File: src/rtl/div_clock_monitor.sv
// div_clock_monitor: measures a synchronized divided clock in fast cycles and tracks ratio lock
module div_clock_monitor #(
  parameter int DIV_RATIO   = 4,
  parameter int TOL         = 0,
  parameter int LOCK_COUNT  = 4,
  parameter int CNT_W       = 8,
  parameter int SYNC_STAGES = 2
) (
  input  logic             clk,
  input  logic             reset,
  input  logic             enable,
  input  logic             slow_clk_in,
  output logic             locked,
  output logic             lock_lost,
  output logic             timeout,
  output logic [CNT_W-1:0] period,
  output logic             period_valid,
  output logic [7:0]       err_count
);
  localparam int GW = (LOCK_COUNT < 2) ? 1 : $clog2(LOCK_COUNT + 1);
  localparam logic [CNT_W-1:0] LO = CNT_W'(DIV_RATIO - TOL);
  localparam logic [CNT_W-1:0] HI = CNT_W'(DIV_RATIO + TOL);
  localparam logic [GW-1:0] LAST = GW'(LOCK_COUNT - 1);
  typedef enum logic [1:0] {IDLE, ARMED, CHECK, LOCKED} state_t;
  state_t                 r_state;
  logic [SYNC_STAGES-1:0] r_sync;
  logic                   r_prev;
  logic [CNT_W-1:0]       r_cnt;
  logic [GW-1:0]          r_good;
  logic                   w_rise, w_live, w_good, w_tmo;
  logic [CNT_W-1:0]       w_cnt_inc;
  logic [7:0]             w_err_inc;
  always_comb begin
    w_rise    = r_sync[SYNC_STAGES-1] & ~r_prev;
    w_live    = (r_state == CHECK) || (r_state == LOCKED);
    w_good    = (r_cnt >= LO) && (r_cnt <= HI);
    w_tmo     = w_live && !w_rise && (r_cnt > HI);
    w_cnt_inc = &r_cnt ? r_cnt : r_cnt + 1'b1;
    w_err_inc = &err_count ? err_count : err_count + 8'd1;
  end
  // A rise always beats a pending timeout so the late period is still graded.
  always_ff @(posedge clk) begin
    if (reset) begin
      r_state      <= IDLE;
      r_sync       <= '0;
      r_prev       <= 1'b0;
      r_cnt        <= '0;
      r_good       <= '0;
      locked       <= 1'b0;
      lock_lost    <= 1'b0;
      timeout      <= 1'b0;
      period       <= '0;
      period_valid <= 1'b0;
      err_count    <= '0;
    end else begin
      r_sync       <= {r_sync[SYNC_STAGES-2:0], slow_clk_in};
      r_prev       <= r_sync[SYNC_STAGES-1];
      lock_lost    <= 1'b0;
      period_valid <= 1'b0;
      if (!enable) begin
        r_state <= IDLE;
        r_cnt   <= '0;
        r_good  <= '0;
        locked  <= 1'b0;
        timeout <= 1'b0;
      end else begin
        case (r_state)
          IDLE: r_state <= ARMED;
          ARMED: begin
            r_cnt <= w_rise ? CNT_W'(1) : w_cnt_inc;
            if (w_rise) begin
              r_state <= CHECK;
              r_good  <= '0;
              timeout <= 1'b0;
            end
          end
          default: begin
            if (w_rise) begin
              r_cnt        <= CNT_W'(1);
              period       <= r_cnt;
              period_valid <= 1'b1;
              timeout      <= 1'b0;
              if (!w_good) begin
                r_state   <= CHECK;
                r_good    <= '0;
                err_count <= w_err_inc;
                lock_lost <= r_state == LOCKED;
                locked    <= 1'b0;
              end else if (r_state == CHECK) begin
                if (r_good == LAST) begin
                  r_state <= LOCKED;
                  locked  <= 1'b1;
                end else r_good <= r_good + 1'b1;
              end
            end else if (w_tmo) begin
              r_state   <= ARMED;
              r_cnt     <= w_cnt_inc;
              r_good    <= '0;
              err_count <= w_err_inc;
              timeout   <= 1'b1;
              lock_lost <= r_state == LOCKED;
              locked    <= 1'b0;
            end else r_cnt <= w_cnt_inc;
          end
        endcase
      end
    end
  end
endmodule

File: config.mk
export PLATFORM = ihp-sg13g2
export DESIGN_NAME = div_clock_monitor
export DESIGN_NICKNAME = d
export VERILOG_FILES = /design/src/rtl/div_clock_monitor.sv
export SDC_FILE = /design/constraint.sdc
export NUM_CORES = 1
export LEC_CHECK = 0
export BUFFER_PORTS_ARGS = -buffer_cell sg13g2_buf_2
export CAP_MARGIN = 10
export CORE_MARGIN = 20
export CORE_UTILIZATION = 45
export CTS_BUF_LIST = sg13g2_buf_4 sg13g2_buf_8 sg13g2_buf_16
export CTS_CLUSTER_SIZE = 4
export DETAILED_ROUTE_END_ITERATION = 8
export PLACE_DENSITY = 0.75
export SYNTH_ARGS = -nofsm -noshare
export SYNTH_HDL_FRONTEND = slang
export SYNTH_SLANG_ARGS = --single-unit
File: constraint.sdc
create_clock -name clk -period 1.1 [get_ports clk]
set_input_delay 0.22 -clock clk [delete_from_list [all_inputs] [get_ports clk]]
set_output_delay 0.22 -clock clk [all_outputs]
set_load 0.02 [all_outputs]
==> results by group, run 1 <==
GRT
  – Global routing's busiest layer: Metal2
  – GR Util Metal4: 0%
  – Initial antenna violation count: 0
  – First-pass GRT wire length: around 9600 µm
  – GRT Util Overall: 5.36%
  – Vias in the first global route: 1644
  – Total gr overflow: 0
  – Metal3 Usage GRT: a little under 8%
  – GR Metal2 Demand/Resource: 14.5%
  – Largest net degree at the start of global routing: 9

Worst setup path
  – WP data arrival: 1.23 ns
  – R2r setup slk: -0.04 ns
  – Endpoint class of the critical path: flip-flop
  – WP data required: 1.19 ns
  – Reg-to-Reg End: r_state[0]
  – Worst setup path start: r_cnt[0]
  – Largest fanout on the critical path: 4
  – FF-to-FF Start: r_cnt[0]
  – Crit path launch type: flip-flop
  – Worst-case reg-to-reg path depth: 7
  – Critical Path End: r_state[0]
  – Setup CP Type: reg -> reg

Die
  – Die ar.: 16100 µm²
  – Row cnt: 22
  – Chip Width: 127 µm
  – Io pins: 24
  – Core area: 7190 µm²
  – Die Span Y: 127 µm
  – Tapcells: 0
  – Initial core utilization: between 40% and 50%

Yosys
  – Syn Inst Count: 204
  – Yosys reg bits: 36
  – Synth warn: 1
  – Cell Area, Synth: 3390 µm²
  – Synth unique cells: 32
  – Sequential share of the synthesized area: 52.0%
  – Synth Area per Inst: about 17 µm²

Pwr
  – Lkg Pwr: 194 nW
  – Tot Pwr: 0.00249 W
  – Max VDD drop: ~0.0053 V
  – Pwr dens: a little under 600 nW/µm²

Routing
  – Post-Route WL: 6180 µm
  – Routed Metal2 length: 3460 µm
  – Vias: 1686
  – TritonRoute pass-1 iters: 4
  – WL Metal3: between 2000 and 3000 µm
  – WL/cell: between 15 and 20 µm
  – Antenna-violating nets left: 0
  – DRC viols: 0
  – DR iter-0 viols: between 80 and 90
  – WL Metal4: 183 µm
  – Routed vias/inst: 5.39

Worst hold path
  – Hold crit path type: in -> reg

Timing
  – Final hold violations: 0
  – Tightest Pin Transition: 0.319 ns
  – Minimum clock period: roughly 1.1 ns
  – Setup ws final: -0.0360 ns
  – Finish-stage setup viols: 3
  – Sum of negative setup slack: -0.0633 ns
  – Post-route clock period utilization: 103%
  – Clock skew: 0.00638 ns
  – RSZ-0062 raised after global routing: true
  – Highest clock rate: slightly below 900 MHz
  – Final Slew Violations: 0
  – Max-fanout violation count: 0
  – Slew margin rel.: a little under 90%

Run status
  – Failing checks: negative setup slack
  – Outcome: finished, violations left

Placement
  – IO buf count: 23
  – Gpl congestion: 0.502
  – Pre-CTS setup slack: -0.0210 ns
  – Final HPWL from detailed placement: 4510 µm

Clocking
  – Clk slew on worst S/H paths: about 0.040 ns
  – Clock Tree Buf Depth: 2
  – CTS root buffer: buf_4
  – CTS tree: done
  – H-tree lvl count: 3
  – Hold buffer count at CTS: 0
  – Cts bufs inserted: 9
  – Clk Latency, worst-skew pair: 0.22 ns
  – CTS Sinks: 36

Flow run
  – Maxcap violations: 0

Layout
  – Area Growth Syn to Fin: 27.3%
  – Fill count: 403
  – Antenna diodes: 0
  – Final #Nets: 315
  – Layout cell share with drive strength beyond 1: 22.7%
-- cell type report --
class	instances	area [µm²]	share of cell area, %
timing repair buffer	69	582	13.5
multi-input combinational	151	1500	34.7
clock buffer	9	131	3.03
inverter	8	43.5	1.01
sequential	36	1780	41.2
tie	36	261	6.05
clock inverter	4	21.8	0.504
-- timing repair --
item                                    in CTS  in global routing
pin swaps                                    4                 21
gates resized for setup                      4                 25
setup buffers                                3                  7
endpoints found under the hold margin        0                  0
endpoints found under the setup margin       5                 19
-- state kept, by name, summed over array words and instances, names as in the netlist --
register and flops:
locked 1, r_cnt 8, period_valid 1, r_state 2, r_prev 1, lock_lost 1
timeout 1, r_good 3, err_count 8, r_sync 2, period 8
-- cell usage after synthesis --
| master | number | area share [%] |
|---|---|---|
| nor2_2 | 3 | 0.96 |
| and2_1 | 6 | 1.6 |
| and3_1 | 2 | 0.75 |
| a21oi_1 | 14 | 3.7 |
| a221oi_1 | 2 | 0.86 |
| a21oi_2 | 2 | 0.86 |
| o21ai_1 | 11 | 2.9 |
| nor2b_2 | 1 | 0.37 |
| dfrbpq_1 | 36 | 52 |
| and4_1 | 3 | 1.3 |
| tiehi | 1 | 0.21 |
| nor2_1 | 25 | 5.4 |
| inv_1 | 8 | 1.3 |
| nand4_1 | 6 | 1.9 |
| buf_1 | 3 | 0.64 |
| and4_2 | 1 | 0.48 |
| buf_4 | 1 | 0.43 |
| nand3_1 | 10 | 2.7 |
| a22oi_1 | 4 | 1.3 |
| nand2_1 | 27 | 5.8 |
| nor2b_1 | 8 | 2.1 |
| or3_1 | 1 | 0.37 |
| or2_1 | 1 | 0.27 |
| or2_2 | 1 | 0.32 |
| xor2_1 | 3 | 1.3 |
| nor3_1 | 7 | 1.9 |
| nor4_1 | 3 | 0.96 |
| buf_16 | 1 | 1.3 |
| mux2_1 | 1 | 0.54 |
| buf_8 | 3 | 2.1 |
| nand2b_1 | 3 | 0.80 |
| xnor2_1 | 6 | 2.6 |
-- per-stage QoR --
stage	cells	utilization, %	hold slack, ns	area [µm²]
2_1_floorplan	239	-	0.246	3650
3_3_place_gp	291	55.5	0.253	3990
3_5_place_dp	291	55.5	0.251	3990
4_1_cts	307	58.1	0.137	4170
5_1_grt	313	60.1	0.126	4320
6_report	313	60.1	0.149	4320
-- metal layers --
metal | part of all wire, % | vias up
Metal5 | 0.42 | -
Metal1 | - | 901
Metal3 | 41 | 33
Metal2 | 56 | 749
Metal4 | 3.0 | 3
-- worst max-delay path, stage by stage, from the launching register on --
cell and delay [ns]:
dfrbpq_2 0.20, nor2_2 0.07, nand3_1 0.19, buf_2 0.14, o21ai_1 0.09, nand3_1 0.13
o21ai_1 0.12, a221oi_1 0.07
-- how the worst min path moves through the flow --
stage                startpoint  slack (ns)        end  cells past startpoint
global placement      r_sync[0]        0.25  r_sync[1]                      1
finish              slow_clk_in        0.15  r_sync[0]                      2
floorplan             r_sync[0]        0.25  r_sync[1]                      1
detailed placement    r_sync[0]        0.25  r_sync[1]                      1
global route        slow_clk_in        0.13  r_sync[0]                      2
CTS                 slow_clk_in        0.14  r_sync[0]                      2
-- logic make-up after synthesis --
family          after synthesis  synth area share (%)
compound gates               33                  9.68
simple gates                108                  27.9
mux                           1                 0.535
xor+xnor                      9                  3.85
other cells                   1                 0.214
flops                        36                  52.0
buf+inv                      16                  5.78
-- report_power, final --
part / internal, W / switching (W) / total (W)
logic: 0.0000306 / 0.0000606 / 0.0000913
registers: 0.00178 / 0.00000450 / 0.00178
clock network: 0.000311 / 0.000307 / 0.000617
total: 0.00212 / 0.000372 / 0.00249
-- cell usage in the layout, fill, tap and decap left out, drive strengths merged --
cell,Yosys,final
a21oi,16,16
a221oi,2,2
a22oi,4,4
and2,6,6
and3,2,2
and4,4,4
buf,8,78
dfrbpq,36,36
inv,8,12
mux2,1,1
nand2,27,27
nand2b,3,3
nand3,10,10
nand4,6,6
nor2,28,28
nor2b,9,9
nor3,7,7
nor4,3,3
o21ai,11,11
or2,2,2
or3,1,1
tiehi,1,36
xnor2,6,6
xor2,3,3
Power figures use the tool's default switching activity.
==> inputs of run 2 (changes only) <==
Settings changed: CORE_UTILIZATION 45 to 52, PLACE_DENSITY 0.75 to 0.84, SKIP_CTS_REPAIR_TIMING set to 1.
==> run 2 against run 1 <==
The flow now finishes without violations. Count of clock-buffer cells in the layout unchanged. Cell area down 1.6%. Global-route usage up 0.56 points. Flip-flop and latch count unchanged. Largest cell class unchanged. Highest routed layer is now Metal4.
==> results by group, run 2 (synthesized netlist as in run 1, its figures left out) <==
Run status
  – Outcome: complete, no violations (was finished, violations left)

Layout
  – Area Growth Syn to Fin: 25.3% (was 27.3%)
  – Most common cell after layout, fill and taps aside: tiehi (unchanged)
  – Antenna diodes: 0 (unchanged)
  – Layout cell share with drive strength beyond 1: 18.6% (was 22.7%)
  – Non-filler instance count after layout: 311 (was 313)
  – Final instance area: 4250 µm² (was 4320 µm²)
  – Commonest cells after routing, fill and taps aside: tiehi (36), buf_1 (35), dfrbpq_1 (32) (was tiehi (36), buf_1 (35), buf_2 (32))
  – Final #Nets: 313 (was 315)
  – Largest registers: err_count x8, period x8, r_cnt x8 (unchanged)

Timing
  – Finish-stage setup viols: 0 (was 3)
  – Slew margin rel.: 87.8% (was 87.3%)
  – Final Slew Violations: 0 (unchanged)
  – WHS: 0.156 ns (was 0.149 ns)
  – Minimum clock period: 1.09 ns (was 1.14 ns)
  – Final hold violations: 0 (unchanged)
  – Clock skew: 0.00457 ns (was 0.00638 ns)
  – RSZ-0062 raised after global routing: true (unchanged)
  – Tightest Pin Transition: 0.307 ns (was 0.319 ns)
  – Post-route clock period utilization: 99.4% (was 103%)
  – Sum of negative setup slack: 0 ns (was -0.0633 ns)
  – Max-fanout violation count: 0 (unchanged)
  – Highest clock rate: 915 MHz (was 880 MHz)

Clocking
  – Cts bufs inserted: 9 (unchanged)
  – H-tree lvl count: 3 (unchanged)
  – Clk slew on worst S/H paths: 0.04 ns (about the same)
  – CTS root buffer: buf_4 (unchanged)
  – CTS tree: done (unchanged)
  – Clock Tree Buf Depth: 2 (unchanged)
  – CTS Sinks: 36 (unchanged)
  – Clk Latency, worst-skew pair: 0.22 ns (about the same)

GRT
  – Total gr overflow: 0 (unchanged)
  – Vias in the first global route: 1697 (was 1644)
  – First-pass GRT wire length: 9550 µm (was 9620 µm)
  – GR Util Metal4: 0.166% (was 0%)
  – GRT Util Overall: 5.92% (was 5.36%)
  – Largest net degree at the start of global routing: 9 (unchanged)
  – Initial antenna violation count: 0 (unchanged)
  – Metal3 Usage GRT: 9.01% (was 7.83%)
  – GR Metal2 Demand/Resource: 15.3% (was 14.5%)
  – Global routing's busiest layer: Metal2 (unchanged)

Worst setup path
  – WP data required: 1.20 ns (was 1.19 ns)
  – Crit path launch type: flip-flop (unchanged)
  – WP data arrival: 1.19 ns (was 1.23 ns)
  – Largest fanout on the critical path: 4 (unchanged)
  – Setup CP Type: reg -> reg (unchanged)
  – Critical Path End: locked (was r_state[0])
  – Endpoint class of the critical path: flip-flop (unchanged)
  – Worst-case reg-to-reg path depth: 8 (was 7)
  – Worst setup path start: r_cnt[7] (was r_cnt[0])
  – R2r setup slk: 0.007 ns (was -0.04 ns)
  – FF-to-FF Start: r_cnt[7] (was r_cnt[0])
  – Reg-to-Reg End: locked (was r_state[0])

Pwr
  – Max VDD drop: 0.00441 V (was 0.00528 V)
  – Psw: 0.000355 W (was 0.000372 W)
  – Pwr dens: 582 nW/µm² (was 577 nW/µm²)
  – Tot Pwr: 0.00247 W (was 0.00249 W)
  – Sw Share: 14.3% (was 14.9%)
  – Comb pwr share: 3.5% (was 3.7%)
  – Cell Int Power: 0.00212 W (about the same)
  – Sequential fraction of design power: 72.1% (was 71.6%)
  – Clock power share: 24.4% (was 24.8%)
  – Lkg Pwr: 134 nW (was 194 nW)

Placement
  – Final HPWL from detailed placement: 4550 µm (was 4510 µm)
  – IO buf count: 23 (unchanged)
  – Gpl congestion: 0.503 (was 0.502)
  – DP Area: 4030 µm² (was 3990 µm²)
  – Placed insts: 296 (was 291)

Routing
  – WL Metal3: 2490 µm (was 2510 µm)
  – Routed Metal2 length: 3110 µm (was 3460 µm)
  – Antenna-violating nets left: 0 (unchanged)
  – Vias: 1647 (was 1686)
  – DRC viols: 0 (unchanged)
  – Routed vias/inst: 5.30 (was 5.39)
  – TritonRoute pass-1 iters: 4 (unchanged)
  – WL/cell: 18.6 µm (was 19.8 µm)
  – DR iter-0 viols: 98 (was 85)
  – WL Metal4: 187 µm (was 183 µm)
  – Post-Route WL: 5780 µm (was 6180 µm)

Flow run
  – Maxcap violations: 0 (unchanged)

Die
  – Initial core utilization: 56.0% (was 47.2%)
  – Row cnt: 20 (was 22)
  – Tapcells: 0 (unchanged)
  – Core area: 6060 µm² (was 7190 µm²)
  – Chip Width: 121 µm (was 127 µm)
  – Die ar.: 14600 µm² (was 16100 µm²)
  – Io pins: 24 (unchanged)
  – Die Span Y: 121 µm (was 127 µm)

Worst hold path
  – Hold crit path type: in -> reg (unchanged)
[run 2: cell count changes in the layout (fill, tap and decap cells not counted)]
cell      delta
buf_2        -2
nor3_2       -1
nor4_2       -2
nor2_1       +3
nor3_1       +1
a21oi_2      -1
dfrbpq_1     +4
a21oi_1      +1
dfrbpq_2     -4
nor4_1       +2
nor2_2       -3
[run 2: critical path, stage by stage, from the launching register on]
cell and delay [ns]:
dfrbpq_1 0.18, nor2_2 0.08, nand3_1 0.16, buf_1 0.12, o21ai_1 0.10, nand3_1 0.11, buf_1 0.10, a21oi_1 0.08
nor3_1 0.04
[run 2: per-stage QoR]
stage	utilization, %	setup slack (ns)
finish	70.1	0.00681
global route	70.1	-0.0842
floorplan	-	-0.0365
global placement	66.5	0.0327
CTS	69.0	-0.0189
detailed placement	66.5	-0.00350
[run 2: how the worst min path moves through the flow]
stage	startpoint	cells past startpoint	slack, ns	endpoint
floorplan	r_sync[0]	1	0.25	r_sync[1]
global placement	r_sync[0]	1	0.25	r_sync[1]
detailed placement	r_sync[0]	1	0.25	r_sync[1]
CTS	slow_clk_in	2	0.15	r_sync[0]
global route	slow_clk_in	2	0.13	r_sync[0]
finish	slow_clk_in	2	0.16	r_sync[0]
[run 2: final cells by class]
class,instances,area [µm²]
inverters,8,43.5
tie cells,36,261
clock inverters,4,21.8
multi-input cells,151,1460
fillers,298,1810
flip-flops and latches,36,1770
repair buffers,67,564
clock buffers,9,131
[run 2: routing by layer]
metal   vias to the layer above  part of all wire [%]
Metal1                      898                     -
Metal2                      705                    54
Metal3                       44                    43
Metal4                        0                   3.2
Metal5                        -                     0
[run 2: power groups by stage]
stage                     sequential, W  clock, W  combinational, W
final                           0.00178  0.000604         0.0000863
after floorplan                 0.00180         0         0.0000669
after CTS                       0.00178  0.000629         0.0000798
after global routing            0.00178  0.000676         0.0000974
after detailed placement        0.00180         0         0.0000794
after global placement          0.00180         0         0.0000778
==> inputs of run 3 (changes only) <==
Settings changed: CORE_UTILIZATION 52 to 30, CTS_CLUSTER_DIAMETER set to 100, PLACE_DENSITY 0.84 to 0.56.
==> run 3 against run 2 <==
The flow now finishes with violations (negative setup slack). Fmax is 6.0% lower. Combinational power up 5.8%. Count of clock-buffer cells in the layout unchanged. Sequential share of layout area shrank 0.89 points. Core utilization fell by 30 points. Cell count grew 3.2%. Power up 1.7%. Setup slack worse by 0.070 ns. Via count rose by 0.43%.
==> results by group, run 3 (synthesized netlist as in run 1, its figures left out) <==
Clocking
  – Clk slew on worst S/H paths: 0.04 ns (about the same)
  – Clock Tree Buf Depth: 2 (unchanged)
  – CTS tree: done (unchanged)
  – CTS root buffer: buf_4 (unchanged)
  – H-tree lvl count: 3 (unchanged)
  – Clk Latency, worst-skew pair: 0.23 ns (was 0.22 ns)
  – CTS Sinks: 36 (unchanged)
  – Cts bufs inserted: 9 (unchanged)

Die
  – Die Span Y: 146 µm (was 121 µm)
  – Chip Width: 146 µm (was 121 µm)
  – Die ar.: 21400 µm² (was 14600 µm²)
  – Row cnt: 27 (was 20)
  – Initial core utilization: 31.3% (was 56.0%)
  – Tapcells: 0 (unchanged)
  – Io pins: 24 (unchanged)
  – Core area: 10800 µm² (was 6060 µm²)

Worst setup path
  – Setup CP Type: reg -> reg (unchanged)
  – Crit path launch type: flip-flop (unchanged)
  – Largest fanout on the critical path: 7 (was 4)
  – Crit-path slowest cell: a21oi_2 (was dfrbpq_1)
  – WP data arrival: 1.27 ns (was 1.19 ns)
  – CP max stage delay: 0.22 ns (was 0.18 ns)
  – Endpoint class of the critical path: flip-flop (unchanged)
  – Critical Path, Cell by Cell: nor2b_2, nand4_1, a21oi_2, buf_2, nor3_2, xnor2_1, nor2_1 (was nor2_2, nand3_1, buf_1, o21ai_1, nand3_1, buf_1, a21oi_1, nor3_1)
  – WP data required: 1.21 ns (was 1.20 ns)

Routing
  – DR iter-0 viols: 55 (was 98)
  – WL Metal4: 71 µm (was 187 µm)
  – DRC viols: 0 (unchanged)
  – Post-Route WL: 6380 µm (was 5780 µm)
  – Routed vias/inst: 5.15 (was 5.30)
  – TritonRoute pass-1 iters: 4 (unchanged)
  – Antenna-violating nets left: 0 (unchanged)
  – WL/cell: 19.9 µm (was 18.6 µm)
  – WL Metal3: 2880 µm (was 2490 µm)
  – Routed Metal2 length: 3430 µm (was 3110 µm)
  – Vias: 1654 (was 1647)
  – Top layer reached by signal wires: Metal4 (unchanged)

Run status
  – Failing checks: negative setup slack
  – Outcome: finished, violations left (was complete, no violations)

Layout
  – Area Growth Syn to Fin: 28.3% (was 25.3%)
  – Layout cell share with drive strength beyond 1: 19.9% (was 18.6%)
  – Commonest cells after routing, fill and taps aside: buf_1 (45), tiehi (36), dfrbpq_1 (30), buf_2 (30), nand2_1 (26) (was tiehi (36), buf_1 (35), dfrbpq_1 (32))
  – Final #Nets: 323 (was 313)
  – Largest registers: err_count x8, period x8, r_cnt x8 (unchanged)
  – Final instance area: 4350 µm² (was 4250 µm²)
  – Most common cell after layout, fill and taps aside: buf_1 (was tiehi)
  – Antenna diodes: 0 (unchanged)
  – Fill count: 716 (was 298)

Timing
  – Clock skew: 0.00958 ns (was 0.00457 ns)
  – RSZ-0062 raised after global routing: true (unchanged)
  – Final hold violations: 0 (unchanged)
  – Setup ws final: -0.0627 ns (was 0.00681 ns)
  – Highest clock rate: 860 MHz (was 915 MHz)
  – Post-route clock period utilization: 106% (was 99.4%)
  – Final Slew Violations: 0 (unchanged)
  – Finish-stage setup viols: 9 (was 0)
  – Minimum clock period: 1.16 ns (was 1.09 ns)
  – Sum of negative setup slack: -0.282 ns (was 0 ns)
  – Tightest Pin Transition: 0.331 ns (was 0.307 ns)
  – Slew margin rel.: 86.8% (was 87.8%)
  – Max-fanout violation count: 0 (unchanged)

Pwr
  – Psw: 0.000393 W (was 0.000355 W)
  – Comb pwr share: 3.6% (was 3.5%)
  – Sw Share: 15.7% (was 14.3%)
  – Clock power share: 25.5% (was 24.4%)
  – Lkg Pwr: 416 nW (was 134 nW)
  – Sequential fraction of design power: 70.9% (was 72.1%)
  – Cell Int Power: 0.00212 W (about the same)
  – Max VDD drop: 0.00457 V (was 0.00441 V)
  – Tot Pwr: 0.00251 W (was 0.00247 W)
  – Pwr dens: 578 nW/µm² (was 582 nW/µm²)

Placement
  – Final HPWL from detailed placement: 4610 µm (was 4550 µm)
  – Gpl congestion: 0.514 (was 0.503)
  – IO buf count: 23 (unchanged)
  – DP Area: 4010 µm² (was 4030 µm²)

Worst hold path
  – Hold crit path type: in -> reg (unchanged)

GRT
  – Largest net degree at the start of global routing: 9 (unchanged)
  – Initial antenna violation count: 0 (unchanged)
  – First-pass GRT wire length: 9780 µm (was 9550 µm)
  – Vias in the first global route: 1663 (was 1697)
  – GRT Util Overall: 4.14% (was 5.92%)
  – Total gr overflow: 0 (unchanged)

Flow run
  – Maxcap violations: 0 (unchanged)
==> run 3: cell types whose count changed in the layout (fill, tap and decap cells not counted), sizes merged <==
cell / change
buf: +10
==> run 3: power by group through the flow <==
stage	Combinational [W]	Clock [W]	Sequential (W)
after floorplan	0.0000669	0	0.00180
after global placement	0.0000802	0	0.00180
after detailed placement	0.0000797	0	0.00180
after CTS	0.0000799	0.000659	0.00178
after global routing	0.000103	0.000717	0.00178
final	0.0000913	0.000640	0.00178
==> run 3: worst paths after layout <==
path,endpoint,slack [ns],from,cells after the start
max,err_count[2],-0.06,r_sync[1],7
min,r_sync[0],0.14,slow_clk_in,2
max reg2reg,err_count[2],-0.06,r_sync[1],7
min reg2reg,r_sync[1],0.27,r_sync[0],1
==> run 3: routing by layer <==
metal | up-vias | track usage, %
Metal1 | 918 | -
Metal2 | 719 | 9.55
Metal3 | 17 | 7.28
Metal4 | 0 | 0
Metal5 | - | 0
==> run 3: layout make-up <==
type                    count  area [µm²]  share of cell area [%]
clock buffers               9         131                    3.00
tie cells                  36         261                    6.01
repair buffers             77         637                    14.6
multi-input cells         151        1480                    34.0
flip-flops and latches     36        1770                    40.8
clock inverters             4        21.8                   0.501
inverters                   8        43.5                    1.00
==> run 3: critical path, delay by kind of cell (launching register included) <==
kind | cells | cell delay (ns)
simple gates | 4 | 0.38
xor+xnor | 1 | 0.09
compound gates | 1 | 0.22
buf+inv | 1 | 0.14
flops | 1 | 0.20
==> run 3: per-stage QoR <==
| stage | setup slack, ns | std cells | utilization, % | hold slack [ns] |
|---|---|---|---|---|
| floorplan | -0.0365 | 239 | - | 0.246 |
| global placement | -0.0338 | 294 | 37.1 | 0.257 |
| detailed placement | -0.0587 | 294 | 37.1 | 0.264 |
| CTS | -0.0619 | 307 | 38.5 | 0.126 |
| global route | -0.139 | 321 | 40.2 | 0.120 |
| finish | -0.0627 | 321 | 40.2 | 0.138 |
